`src/rtl/core_pkg.sv`:
```
// Shared core definitions: fetch FSM states, default reset PC and instruction width.
package core_pkg;

    localparam int          INSTR_W          = 32;
    localparam logic [31:0] DEFAULT_RESET_PC = 32'h0000_0000;

    typedef enum logic [1:0] {
        IDLE = 2'd0,
        REQ  = 2'd1,
        DROP = 2'd2
    } fetch_state_t;

endpackage

```
`src/rtl/fetch_buffer.sv`:
```
// Two-entry FIFO holding {pc, instruction} pairs between fetch and decode.
module fetch_buffer
    import core_pkg::*;
#(
    parameter int DATA_W = 2 * INSTR_W
) (
    input  logic              clock,
    input  logic              reset_n,
    input  logic              push,
    input  logic              pop,
    input  logic              flush,
    input  logic [DATA_W-1:0] push_data,
    output logic [DATA_W-1:0] head_data,
    output logic [1:0]        count
);

    logic [DATA_W-1:0] mem [2];
    logic              wr_ptr;
    logic              rd_ptr;

    always_ff @(posedge clock or negedge reset_n) begin
        if (!reset_n) begin
            wr_ptr <= 1'b0;
            rd_ptr <= 1'b0;
            count  <= 2'd0;
        end else if (flush) begin
            wr_ptr <= 1'b0;
            rd_ptr <= 1'b0;
            count  <= 2'd0;
        end else begin
            if (push) wr_ptr <= ~wr_ptr;
            if (pop)  rd_ptr <= ~rd_ptr;
            case ({push, pop})
                2'b10:   count <= count + 2'd1;
                2'b01:   count <= count - 2'd1;
                default: count <= count;
            endcase
        end
    end

    // Payload storage is not reset; the head is masked to zero while empty instead.
    always_ff @(posedge clock) begin
        if (push && !flush) mem[wr_ptr] <= push_data;
    end

    assign head_data = (count != 2'd0) ? mem[rd_ptr] : '0;

endmodule

```
`src/rtl/fetch_unit.sv`:
```
// Instruction fetch: single outstanding imem request, 2-entry decode buffer, redirect flush.
// Optional macro FETCH_MISALIGN_CHECK_EN: misaligned redirect raises sticky fault and halts fetch.
module fetch_unit
    import core_pkg::*;
#(
    parameter logic [31:0] RESET_PC = DEFAULT_RESET_PC
) (
    input  logic        clock,
    input  logic        reset_n,
    output logic        imem_req,
    output logic [31:0] imem_addr,
    input  logic        imem_ack,
    input  logic [31:0] imem_rdata,
    input  logic        redirect,
    input  logic [31:0] redirect_pc,
    output logic        d_valid,
    output logic [31:0] d_pc,
    output logic [31:0] d_instruction,
    input  logic        d_ready,
    output logic        fault
);

    fetch_state_t state, state_nxt;
    logic [31:0]  fetch_pc;
    logic [31:0]  req_addr;
    logic [31:0]  redir_target;
    logic         issue;
    logic         push;
    logic         pop;
    logic         halted;
    logic [1:0]   count;
    logic [63:0]  head;

`ifdef FETCH_MISALIGN_CHECK_EN
    logic fault_q;

    assign redir_target = redirect_pc;

    always_ff @(posedge clock or negedge reset_n) begin
        if (!reset_n)
            fault_q <= 1'b0;
        else if (redirect && (redirect_pc[1:0] != 2'b00))
            fault_q <= 1'b1;
    end

    assign fault  = fault_q;
    assign halted = fault_q;
`else
    assign redir_target = redirect_pc & 32'hFFFF_FFFC;
    assign fault        = 1'b0;
    assign halted       = 1'b0;
`endif

    // The request stays up through DROP so the bus sees a stable handshake until ack.
    assign imem_req  = (state != IDLE);
    assign imem_addr = req_addr;

    always_ff @(posedge clock or negedge reset_n) begin
        if (!reset_n) state <= IDLE;
        else          state <= state_nxt;
    end

    // Registered occupancy is used for issue, so an in-flight fetch always has a free slot.
    always_comb begin
        state_nxt = state;
        issue     = 1'b0;
        push      = 1'b0;
        case (state)
            IDLE: begin
                if (!redirect && !halted && (count < 2'd2)) begin
                    state_nxt = REQ;
                    issue     = 1'b1;
                end
            end
            REQ: begin
                if (imem_ack) begin
                    state_nxt = IDLE;
                    push      = !redirect;
                end else if (redirect) begin
                    state_nxt = DROP;
                end
            end
            DROP: begin
                if (imem_ack) state_nxt = IDLE;
            end
            default: state_nxt = IDLE;
        endcase
    end

    always_ff @(posedge clock or negedge reset_n) begin
        if (!reset_n) begin
            fetch_pc <= RESET_PC;
            req_addr <= RESET_PC;
        end else begin
            if (redirect)  fetch_pc <= redir_target;
            else if (push) fetch_pc <= req_addr + 32'd4;
            if (issue)     req_addr <= fetch_pc;
        end
    end

    assign pop = d_valid && d_ready && !redirect;

    fetch_buffer #(
        .DATA_W (2 * INSTR_W)
    ) u_fetch_buffer (
        .clock     (clock),
        .reset_n   (reset_n),
        .push      (push),
        .pop       (pop),
        .flush     (redirect),
        .push_data ({req_addr, imem_rdata}),
        .head_data (head),
        .count     (count)
    );

    assign d_valid       = (count != 2'd0);
    assign d_pc          = head[63:32];
    assign d_instruction = head[31:0];

endmodule

```
`config.mk`:
```
export PLATFORM = asap7
export DESIGN_NAME = fetch_unit
export DESIGN_NICKNAME = d
export VERILOG_FILES = /design/src/rtl/core_pkg.sv /design/src/rtl/fetch_buffer.sv /design/src/rtl/fetch_unit.sv
export SDC_FILE = /design/constraint.sdc
export NUM_CORES = 1
export LEC_CHECK = 0
export BUFFER_PORTS_ARGS = -buffer_cell BUFx2_ASAP7_75t_R
export CAP_MARGIN = 10
export CORE_UTILIZATION = 45
export CORNER = BC
export DETAILED_ROUTE_END_ITERATION = 8
export GPL_TIMING_DRIVEN = 0
export PLACE_DENSITY = 0.69
export SLEW_MARGIN = 20
export SYNTH_ARGS = -nofsm -noshare
export SYNTH_HDL_FRONTEND = slang
export SYNTH_SLANG_ARGS = --single-unit
```
`constraint.sdc`:
```
# times in ps, capacitances in fF
create_clock -name clock -period 615 [get_ports clock]
set_input_delay 0 -clock clock [delete_from_list [all_inputs] [get_ports clock]]
set_output_delay 0 -clock clock [all_outputs]
set_load 10 [all_outputs]
```
After elaboration in Yosys (flattened, before gate mapping). Memory sizes are Yosys's and may differ from the RTL's. Cells that the tools add are included.

Bits in registers: 70. Bits in writable memories: 128. Input port bits: 69. Output and inout bits: 99. Word-level logic and storage cells: 52. Memories kept: 1.

Memory list: u_fetch_buffer.mem (depth 2, bits a word 64, rd ports 1, clocked after memory_dff 0, write ports 1, RTL line fetch_buffer.sv:17) `logic [DATA_W-1:0] mem [2];`.

$add $sub $neg: 3. $lt $le $gt $ge: 1. Equality and inequality tests: 7. Muxes and demuxes: 20. Bitwise operators: 2. Reductions and logical operators: 12.

Operators by type and width (number): two-way mux 32 bit (2); two-way mux 64 bit (1); adder 32 x 3 -> 32 bit, second input constant (1); two-way mux 1 bit (10); two-way mux 2 bit (5); nonzero test 2 bit (4); case mux 2 bit (3 select lines) (1); equality test 2 x 1 -> 1 bit, second input constant (2); equality test 2 bit, second input constant (2); logical AND 1 bit (4); != test 2 bit, second input constant (2); case mux 2 bit (2 select lines) (1); != test 3 bit, second input constant (1); AND reduction 3 bit (1); nonzero test 3 bit (1); adder 2 x 1 -> 2 bit, second input constant (1); zero test 2 bit (1); < comparator 2 bit, second input constant (1); inverter 1 bit (2); subtractor 2 x 1 -> 2 bit, second input constant (1); zero test 1 bit (1).

Depth between registers and ports, before layout. Gate-level depths: netlist (run 1).

Depth in word-level cells: 6. Depth in mapped cells: 7. Gate-level depth less buffers: 5.

Cells and area by module. From an unflattened synthesis (run 1), not the netlist that was laid out.

Cells, all modules: 1028. Area, all modules: 143.351 um^2.

Modules (own cells, without submodules): fetch_buffer (instances 1, cells each 651, area an instance 87.538 um^2, seq. area each 38.841 um^2); fetch_unit (instances 1, cells each 377, area an instance 55.812 um^2, seq. area each 25.019 um^2).

Worst setup path after synthesis (run 1). OpenSTA, ideal clock, no wires.

Path type: register -> register. Start: register req_addr[6], in the netlist imem_addr[6]. End: register fetch_pc[22]. Library setup time: 5.7 ps. Arrival: 230.0 ps. Data required time: 609.3 ps. Path slack: 379.3 ps. Cell stages (with the launch flop): 8. Buffers on the path: 2. Clock period less this slack: 235.7 ps. Cells stage by stage: DFFASRHQNx1 > OR5x1 > BUFx6f > OR5x1 > BUFx6f > OR4x1 > OA211x2 > AO221x2.

Word-level cells in the longest chain between the ends: 3.

Ends and longest elaborated chain: start: declaration (RTL line fetch_unit.sv:25) `logic [31:0] req_addr;`; start signal: assignment (RTL line fetch_unit.sv:97) `if (issue) req_addr <= fetch_pc;`; adder 32 x 3 -> 32 bit (RTL line fetch_unit.sv:96) `else if (push) fetch_pc <= req_addr + 32'd4;`; two-way mux 32 bit (RTL line fetch_unit.sv:96); two-way mux 32 bit (RTL line fetch_unit.sv:95) `if (redirect) fetch_pc <= redir_target;`; end signal: assignment (RTL line fetch_unit.sv:95); end signal: assignment (RTL line fetch_unit.sv:96); end: declaration (RTL line fetch_unit.sv:24) `logic [31:0] fetch_pc;`.

No other way between the ends. The select of a mux whose other input is x is not followed. A chain may end at the register's enable or synchronous reset.

Worst setup path in the final report (run 1).
Start: register req_addr[2], in the netlist imem_addr[2]. End: register fetch_pc[22].

Same word-level chain as after synthesis.

==> flow_summary_export.csv, run 1 <==
group,metric,value,unit
outcome,status,"completed",
pwr,p_per_area,11090,mW/mm2
clock_tree,cts_setup_buffers,0,
setup_path,crit_type,"flip-flop to flip-flop",
timing,hold_viol_final,0,
grt,grt_usage,11.17,%
synth,ys_seq_area_share,46.30,%
detailed_routing,drtAntennaViolNets,0,
floorplanning,die_x,19.51,um
detailed_routing,vias_per_cell,6.868,
layout,antenna_cells,0,
setup_path,reg2reg_slack,349,ps
timing,max_freq,3.754,GHz
synth,avgSynthCellArea,0.1347,um2
clock_tree,clkLatencyLatePin,66,ps
floorplanning,fp.dieH,19.51,um
setup_path,crit_end,"fetch_pc[22]",
detailed_routing,wl_m2,1326,um
setup_path,path_delay_family,"simple AND/OR/NAND/NOR gates",
grt,globalRouteOverflowTotal,0,
setup_path,critPathMaxFanout,9,
setup_path,cp-start-kind,"flip-flop",
timing,setup_tns,0,ps
floorplanning,ios,168,
timing,skew,5.537,ps
setup_path,regToRegEndpoint,"fetch_pc[22]",
timing,fin_crit,266.4,ps
layout,final_nets,1667,
grt,grt_pass1_vias,10740,
setup_path,cp_num_cells,8,
placement,place.gp.congestion,0.5554,
setup_path,r2r_start,"imem_addr[2]",
setup_path,cp_slowest_stage_delay,53,ps
setup_path,worst-r2r-cell-count,8,
layout,final_util,62.13,%
hold_path,hold_path.class,"input pin to flip-flop",
floorplanning,dieArea,380.5,um2
detailed_routing,wl_m4,392,um
detailed_routing,wl_m3,1781,um
clock_tree,cts_tree,"done",
clock_tree,ctsHoldBuffers,285,
layout,syn_to_final_growth,35.77,%
timing,rsz0062_at_grt,"false",
floorplanning,start_util,45.76,%
detailed_routing,firstDrtPassIters,4,
flow_run,drv_cap,0,
pwr,p_leak,0.1099,uW
floorplanning,rows,64,
setup_path,arrival,326,ps
timing,timing.final.max_slew_violations,0,
grt,grt_pass1_wl,5458,um
clock_tree,numClockSinks,198,
clock_tree,numCtsBuffers,17,
detailed_routing,wl_per_cell,2.067,um
setup_path,slowest_stage,"DFFASRHQNx1",
placement,dp_hpwl,2363,um
timing,post-route-period-util,43.31,%
clock_tree,cts.repair.resized,0,
setup_path,end_kind,"flip-flop",
clock_tree,cts_root_buf,"BUFx4",
synth,synth_flop_cell,"DFFHQNx1",
timing,final-setup-viol-count,0,
synth,syn-cell-area,137.9,um2
detailed_routing,drc,0,
grt,grt_max_degree,57,
clock_tree,cts_max_level,4,
synth,async_flop_share,35.35,%
setup_path,cp.required,675,ps
timing,worstMarginPinSlew,231.7,ps
layout,drive_gt1_share,52.27,%
clock_tree,path_clk_slew,15,ps
detailed_routing,wirelength,3594,um
layout,nFillCells,1502,
setup_path,worstPathCellList,"OR5x1 > BUFx6f > OR5x1 > BUFx6f > OR4x1 > OA211x2 > AO221x2 > BUFx2",
timing,relSlewSlack,27.58,%
synth,ys_types,36,
detailed_routing,drt_iter0_markers,320,
setup_path,cp_num_buf_inv,3,
placement,numPortBuffers,164,
synth,ys_seq_elements,198,
floorplanning,core,301.4,um2
synth,synth_warnings,1,
pwr,vdd_drop_max,3.974,mV
hold_path,worstHoldStart,"redirect_pc[22]",
synth,synth_cells,1024,
clock_tree,clockBufferDepth,2,
setup_path,critPathLaunch,"imem_addr[2]",
detailed_routing,vias,11940,
kinds of logic after synthesis:
kind of cell,after synthesis,share of synthesized area (%)
simple gates,333,21.74
compound gates,287,22.24
flops,198,46.30
buf+inv,193,8.372
xor+xnor,11,1.279
other cells,2,0.06342
through the flow:
stage / cell area (um2) / std cells / hold WS, ps / power [uW] / setup slack, ps
6_report: 187.3 / 1739 / 2.413 / 2076 / 348.6
5_1_grt: 187.3 / 1739 / 0.5093 / 2129 / 344.2
4_1_cts: 184.6 / 1702 / -15.96 / 2070 / 350.6
3_5_place_dp: 156.6 / 1385 / 13.33 / 1547 / 367.1
3_3_place_gp: 156.6 / 1385 / 13.26 / 1542 / 369.3
2_1_floorplan: 140.9 / 1093 / -16.90 / 1416 / 379.3
final cells by class:
cell class	instances	area, um2	share of cell area [%]
tap	128	3.732	1.993
multi-input combinational	631	62.43	33.34
timing repair buffer	486	35.43	18.92
buffer	80	6.605	3.527
tie	71	3.106	1.658
inverter	113	4.943	2.639
clock inverter	9	1.808	0.9654
clock buffer	23	5.351	2.857
sequential	198	63.86	34.10
state kept, by name, summed over array words and instances, names as in the netlist:
| signal | cells |
|---|---|
| imem_addr | 32 |
| u_fetch_buffer.count | 2 |
| u_fetch_buffer.mem | 128 |
| u_fetch_buffer.wr_ptr | 1 |
| state | 2 |
| fetch_pc | 32 |
| u_fetch_buffer.rd_ptr | 1 |
power by group:
group	internal, uW	switching (uW)	leakage (uW)	total (uW)
clock network	261	203	0.00609	465
registers	702	95.7	0.0277	798
logic	361	452	0.0760	813
worst min-delay path, stage by stage:
cell	delay [ps]
BUFx2	10
BUFx2	12
BUFx2	12
BUFx2	12
AO221x2	21
BUFx2	13
metal layers:
metal / GRT usage (%) / share of wire [%]
M4: 2.859 / 11
M7: 0 / 0
M3: 22.52 / 50
M5: 2.389 / 2.6
M6: 0 / 0
M2: 26.59 / 37
how the worst min path moves through the flow:
stage                     depth (start not counted)  slack, ps           end
after global placement                            3         13   fetch_pc[5]
final                                             6          2  fetch_pc[22]
after detailed placement                          3         13   fetch_pc[5]
after global routing                              6        0.5  fetch_pc[22]
after CTS                                         5        -16  fetch_pc[26]
after floorplan                                   0        -17   fetch_pc[0]
cells in the final DEF (no fill, tap or decap), types with 2 or more instances in the layout:
| master | count |
|---|---|
| AO21x1 | 70 |
| AO32x1 | 2 |
| NOR3x1 | 5 |
| BUFx2 | 554 |
| BUFx6f | 6 |
| OR5x1 | 7 |
| INVx1 | 113 |
| DFFASRHQNx1 | 70 |
| OA21x2 | 107 |
| BUFx10 | 17 |
| AND4x1 | 3 |
| OR2x2 | 5 |
| AND3x1 | 10 |
| INVx5 | 3 |
| NAND2x1 | 144 |
| OR3x1 | 54 |
| TIEHIx1 | 70 |
| AOI21x1 | 3 |
| NOR2x1 | 49 |
| OR4x1 | 10 |
| OAI21x1 | 9 |
| BUFx4f | 6 |
| AO221x1 | 18 |
| AOI211x1 | 2 |
| XNOR2x2 | 10 |
| OR4x2 | 2 |
| BUFx4 | 2 |
| BUFx24 | 4 |
| OA211x2 | 73 |
| DFFHQNx1 | 128 |
| AND2x2 | 42 |
| CKINVDCx5p33 | 2 |
synth_stat cells, drive strengths merged, types with 9 or more instances:
library cell / count / area [um2]
NAND2: 144 / 12.60
DFFHQN: 128 / 37.32
INV: 113 / 4.943
OA21: 107 / 10.92
BUF: 80 / 6.605
OA211: 73 / 8.515
AO21: 70 / 6.124
DFFASRHQN: 70 / 26.54
OR3: 55 / 4.826
NOR2: 49 / 4.287
AND2: 42 / 3.674
AO221: 19 / 2.785
OR4: 12 / 1.254
AND3: 10 / 0.8748
XNOR2: 10 / 1.604
OAI21: 9 / 1.050
No activity file was read; power rests on OpenSTA's default activity.
==> run 2: changes to the inputs <==
--- a/config.mk
+++ b/config.mk
@@ -11,7 +11,7 @@
 export CORNER = BC
 export DETAILED_ROUTE_END_ITERATION = 8
 export GPL_TIMING_DRIVEN = 0
-export PLACE_DENSITY = 0.69
+export PLACE_DENSITY = 0.72
 export SLEW_MARGIN = 20
 export SYNTH_ARGS = -nofsm -noshare
 export SYNTH_HDL_FRONTEND = slang
==> constraint.sdc (replaced) <==
# times in ps, capacitances in fF
create_clock -name clock -period 225 [get_ports clock]
set_input_delay 0 -clock clock [delete_from_list [all_inputs] [get_ports clock]]
set_output_delay 0 -clock clock [all_outputs]
set_load 10 [all_outputs]
==> flow_summary_export.csv, run 2 (synthesis gave the netlist of run 1 again) <==
group,metric,value,unit
timing,hold_ws,-2.682,ps
detailed_routing,wirelength,3729,um
detailed_routing,wl_per_cell,2.106,um
flow_run,drv_cap,0,
clock_tree,cts_tree,"done",
hold_path,hold_path.class,"input pin to async pin",
layout,layout_commonest_cell,"BUFx2",
layout,nFillCells,1404,
pwr,p_leak,0.1187,uW
setup_path,critPathMaxFanout,4,
placement,post-place-cells,1385,
detailed_routing,drtAntennaViolNets,0,
clock_tree,numClockSinks,198,
layout,largest_reg_flops,128,
placement,numPortBuffers,164,
pwr,power,5784,uW
clock_tree,cts_root_buf,"BUFx4",
setup_path,cp.required,275,ps
layout,multi_input_area,62.45,um2
layout,drive_gt1_share,53.26,%
detailed_routing,drt_iter0_markers,347,
grt,grt_pass1_vias,10850,
layout,seq_area,63.86,um2
detailed_routing,highest-signal-layer,"M5",
detailed_routing,drc,0,
floorplanning,start_util,45.76,%
grt,grt_usage,11.33,%
clock_tree,clockBufferDepth,2,
detailed_routing,vias,12060,
setup_path,critPathLaunch,"imem_addr[24]",
floorplanning,rows,64,
timing,hold_viol_final,1,
placement,dp_hpwl,2359,um
setup_path,end_kind,"flip-flop",
timing,relSlewSlack,27.82,%
clock_tree,cts_max_level,4,
layout,final_nets,1699,
grt,grt_max_degree,58,
timing,setup_tns,-0.1519,ps
detailed_routing,wl_m3,1884,um
floorplanning,ios,168,
clock_tree,clkLatencyLatePin,65,ps
placement,place.gp.congestion,0.5583,
placement,place_ws,-17.82,ps
timing,timing.final.max_slew_violations,0,
clock_tree,path_clk_slew,16,ps
floorplanning,fp.dieH,19.51,um
timing,layout_setup_ws,-0.1519,ps
timing,final-setup-viol-count,1,
layout,layout_common_cells,"BUFx2 (485), NAND2x1 (144), DFFHQNx1 (128)",
outcome,violations,"hold timing, setup timing",
layout,top_register,"u_fetch_buffer.mem",
pwr,vdd_drop_max,8.870,mV
setup_path,crit_type,"flip-flop to flip-flop",
layout,syn_to_final_growth,40.24,%
layout,stdcell_count,1771,
setup_path,regToRegEndpoint,"fetch_pc[30]",
timing,skew,4.888,ps
setup_path,r2r_start,"imem_addr[24]",
outcome,status,"finished with violations",
timing,post-route-period-util,100.1,%
timing,rsz0062_at_grt,"true",
timing,worstMarginPinSlew,231.0,ps
setup_path,arrival,276,ps
layout,antenna_cells,0,
pwr,p_per_area,29900,mW/mm2
setup_path,cp-start-kind,"flip-flop",
detailed_routing,firstDrtPassIters,4,
clock_tree,numCtsBuffers,17,
floorplanning,dieArea,380.5,um2
timing,max_freq,4.441,GHz
floorplanning,core,301.4,um2
setup_path,worst-r2r-cell-count,5,
detailed_routing,wl_m4,408,um
detailed_routing,vias_per_cell,6.812,
timing,fin_crit,225.2,ps
grt,grt_pass1_wl,5542,um
setup_path,reg2reg_slack,-0.2,ps
grt,globalRouteOverflowTotal,0,
setup_path,crit_end,"fetch_pc[30]",
detailed_routing,wl_m2,1322,um
floorplanning,die_x,19.51,um
[run 2: changes by cell type in the layout (fill, tap and decap cells not counted), sizes merged]
cell  delta
BUF     +32
[run 2: metrics by stage]
step                      util, %  area, um2
after floorplan                 -      141.0
after global placement      51.98      156.7
after detailed placement    51.98      156.7
after CTS                   62.16      187.4
after global routing        64.18      193.4
final                       64.18      193.4
[run 2: cell type report]
| class | count | share of cell area [%] |
|---|---|---|
| Buffer | 78 | 3.656 |
| Clock buffer | 23 | 2.827 |
| Clock inverter | 9 | 0.9422 |
| Inverter | 113 | 2.555 |
| Multi-Input combinational cell | 631 | 32.28 |
| Sequential cell | 198 | 33.01 |
| Tap cell | 128 | 1.930 |
| Tie cell | 71 | 1.605 |
| Timing Repair Buffer | 520 | 21.19 |
[run 2: worst min-delay path by stage]
| stage | start | end | slack [ps] | cells after the start |
|---|---|---|---|---|
| finish | reset_n | fetch_pc[27] | -3 | 4 |
| global route | d_ready | u_fetch_buffer.count[1] | 3 | 7 |
| detailed placement | redirect_pc[10] | fetch_pc[10] | 14 | 3 |
| floorplan | reset_n | fetch_pc[0] | -17 | 0 |
| global placement | redirect_pc[10] | fetch_pc[10] | 14 | 3 |
| CTS | redirect_pc[18] | fetch_pc[18] | -25 | 4 |
[run 2: repair_timing]
item	CTS	global route
endpoints found under the hold margin	169	26
setup buffers	18	14
hold buffers	290	33
resized for setup	37	110
gates cloned	0	1
pin swaps	3	8
endpoints found under the setup margin	111	74
[run 2: report_power, final]
part,total [uW],internal (uW),switching [uW]
Sequential,2170,1920,252
Clock,1280,732,552
Combinational,2330,1060,1270
Total,5780,3710,2070
[run 2: critical path: stages (launching register included)]
cell and delay, ps:
DFFASRHQNx1 54, OR5x1 47, OR4x1 37, OR3x1 27
XNOR2x2 23, AO221x1 20
[run 2: layer usage]
metal / vias up / track usage (%)
M1: 4557 / -
M4: 129 / 2.594
M2: 6494 / 26.66
M7: - / 0
M5: 0 / 2.698
M6: 0 / 0
M3: 884 / 23.16
==> run 3: changes to the inputs <==
--- a/config.mk
+++ b/config.mk
@@ -5,6 +5,7 @@
 export SDC_FILE = /design/constraint.sdc
 export NUM_CORES = 1
 export LEC_CHECK = 0
+export ABC_AREA = 1
 export BUFFER_PORTS_ARGS = -buffer_cell BUFx2_ASAP7_75t_R
 export CAP_MARGIN = 10
 export CORE_UTILIZATION = 45
==> flow_summary_export.csv, run 3 <==
group,metric,value,unit
timing,worstMarginPinSlew,75.64,ps
pwr,p_leak,0.1134,uW
clock_tree,path_clk_slew,17,ps
layout,antenna_cells,0,
floorplanning,start_util,45.72,%
detailed_routing,wl_per_cell,2.100,um
flow_run,drv_cap,0,
clock_tree,cts_root_buf,"BUFx4",
synth,ys_seq_elements,198,
floorplanning,core,301.4,um2
clock_tree,cts_max_level,4,
layout,final_util,64.55,%
synth,synth_adder_area_share,0,%
grt,globalRouteOverflowTotal,0,
hold_path,hold_depth,8,
hold_path,worstHoldStart,"redirect_pc[23]",
layout,final_nets,1680,
setup_path,cp-start-kind,"flip-flop",
timing,max_freq,4.478,GHz
setup_path,path_delay_family,"buffers and inverters",
layout,top_register,"u_fetch_buffer.mem",
timing,rsz0062_at_grt,"true",
setup_path,r2r_start,"state[1]",
setup_path,crit_type,"flip-flop to primary output",
timing,layout_setup_ws,1.705,ps
grt,grt_pass1_vias,10720,
detailed_routing,drc,0,
hold_path,hold_path.class,"input pin to flip-flop",
placement,placed_cell_area,156.4,um2
layout,layout_common_cells,"BUFx2 (482), AO21x1 (186), DFFHQNx1 (128)",
synth,avgSynthCellArea,0.1373,um2
synth,ys_seq_area_share,46.34,%
synth,synthTopCellsByArea,"DFFHQNx1 (27%), DFFASRHQNx1 (19%), AO21x1 (12%)",
timing,skew,6.399,ps
timing,final-setup-viol-count,0,
setup_path,critPathMaxFanout,10,
outcome,status,"completed",
timing,timing.final.max_slew_violations,0,
synth,async_flop_share,35.35,%
floorplanning,fp.dieH,19.50,um
setup_path,cpMostUsedCell,"BUFx2",
pwr,vdd_drop_max,9.278,mV
placement,place.gp.congestion,0.5640,
grt,grt_usage,11.34,%
timing,relSlewSlack,76.36,%
setup_path,arrival,223,ps
setup_path,reg2reg_slack,5,ps
detailed_routing,vias,11690,
hold_path,whs_endpoint,"fetch_pc[23]",
floorplanning,dieArea,380.2,um2
detailed_routing,firstDrtPassIters,4,
synth,synth_compound_area_share,28.14,%
placement,dp_hpwl,2332,um
timing,post-route-period-util,99.24,%
floorplanning,ios,168,
detailed_routing,drt_iter0_markers,222,
clock_tree,numClockSinks,198,
pwr,p_per_area,33870,mW/mm2
layout,drive_gt1_share,44.58,%
synth,synth_most_common_cell,"AO21x1",
layout,nFillCells,1479,
grt,grt_pass1_wl,5482,um
detailed_routing,vias_per_cell,6.670,
timing,setup_tns,0,ps
synth,ys_types,29,
synth,synth_xor_area_share,1.164,%
clock_tree,numCtsBuffers,17,
detailed_routing,wirelength,3680,um
synth,synthSimpleGateAreaFrac,17.37,%
setup_path,regToRegEndpoint,"fetch_pc[18]",
synth,synth_common_cells,"AO21x1 (186), DFFHQNx1 (128), NOR2x1 (102)",
layout,syn_to_final_growth,41.17,%
synth,syn-cell-area,137.8,um2
setup_path,worst-r2r-cell-count,7,
placement,numPortBuffers,163,
clock_tree,clkLatencyLatePin,66,ps
layout,layout_commonest_cell,"BUFx2",
synth,synth_comb_area_leader,"compound AO/OA/AOI/OAI gates",
clock_tree,clockBufferDepth,2,
grt,grt_max_degree,71,
setup_path,cp_num_buf_inv,3,
layout,design_area,194.5,um2
timing,hold_viol_final,0,
setup_path,slowest_stage,"DFFASRHQNx1",
synth,synth_top_area_cell,"DFFHQNx1",
synth,synth_cells,1004,
synth,yosys.area.top_type_share,27.08,%
floorplanning,rows,64,
setup_path,worstPathCellList,"BUFx2 > BUFx2 > AOI21x1 > BUFx3",
floorplanning,die_x,19.50,um
setup_path,end_kind,"primary output",
setup_path,cp.required,225,ps
timing,fin_crit,223.3,ps
clock_tree,cts_tree,"done",
synth,synth_warnings,1,
synth,synth_flop_cell,"DFFHQNx1",
layout,largest_reg_flops,128,
setup_path,cp_slowest_stage_delay,48,ps
placement,place_ws,16.89,ps
detailed_routing,drtAntennaViolNets,0,
## run 3: final cells by class
class                      instances  area (um2)  share of cell area [%]
buffer                            67       6.663                   3.425
clock buffer                      21       4.593                   2.361
clock inverter                    11       2.260                   1.162
inverter                          82       3.703                   1.904
multi-input combinational        655       64.39                   33.10
sequential                       198       63.86                   32.83
tap                              128       3.732                   1.919
tie                               71       3.106                   1.596
timing repair buffer             518       42.18                   21.68
timing repair inverter             1     0.05832                 0.02998
## run 3: how the worst max path moves through the flow
stage / startpoint / to / slack (ps) / cells past startpoint
after floorplan: u_fetch_buffer.count[1] / d_instruction[10] / 28 / 5
after detailed placement: imem_addr[2] / fetch_pc[16] / 17 / 7
after global placement: imem_addr[2] / fetch_pc[16] / 18 / 7
after CTS: u_fetch_buffer.rd_ptr / d_pc[14] / -0.3 / 6
final: u_fetch_buffer.rd_ptr / d_instruction[7] / 2 / 4
after global routing: u_fetch_buffer.count[1] / d_instruction[6] / -7 / 6
## run 3: per-layer routing
metal  vias to the layer above  global-route usage, %  wire [um]
M7                           -                0.08826          3
M6                           2                      0          0
M5                           2                  2.527         86
M4                         107                  2.706        412
M3                         819                  24.06       1928
M2                        6269                  25.62       1250
M1                        4486                      -          -
## run 3: cells by family (layout without fill, tap and decap cells)
kind of cell,after synthesis,after routing
compound gates,382,382
simple gates,263,263
flops,198,198
buf+inv,149,700
xor+xnor,10,10
other cells,2,71
## run 3: worst min-delay path: stages
cell     delay (ps)
BUFx2            10
BUFx2            12
BUFx2            12
BUFx2            13
AOI22x1           7
BUFx2            13
OAI21x1           5
BUFx2            12
## run 3: metrics by stage
stage / instances / total power [uW] / hold slack (ps)
6_report: 1752 / 6588 / 4.207
5_1_grt: 1752 / 6762 / 2.426
4_1_cts: 1681 / 6429 / -41.81
3_5_place_dp: 1364 / 4992 / 15.09
3_3_place_gp: 1364 / 4975 / 14.70
2_1_floorplan: 1073 / 4584 / -16.90
## run 3: power breakdown
| group | internal [uW] | switching (uW) | leakage (uW) | total [uW] |
|---|---|---|---|---|
| logic | 1320 | 1540 | 0.0814 | 2870 |
| clock network | 620 | 557 | 0.00542 | 1180 |
| registers | 2120 | 425 | 0.0266 | 2540 |
## run 3: timing repair
| item | 4_1_cts | 5_1_grt |
|---|---|---|
| endpoints found under the setup margin | 64 | 62 |
| hold endpoints to repair | 171 | 69 |
| setup buffers | 3 | 2 |
| resized for setup | 83 | 120 |
| cloned | 0 | 1 |
| pin swaps | 1 | 1 |
| hold buffers | 282 | 66 |
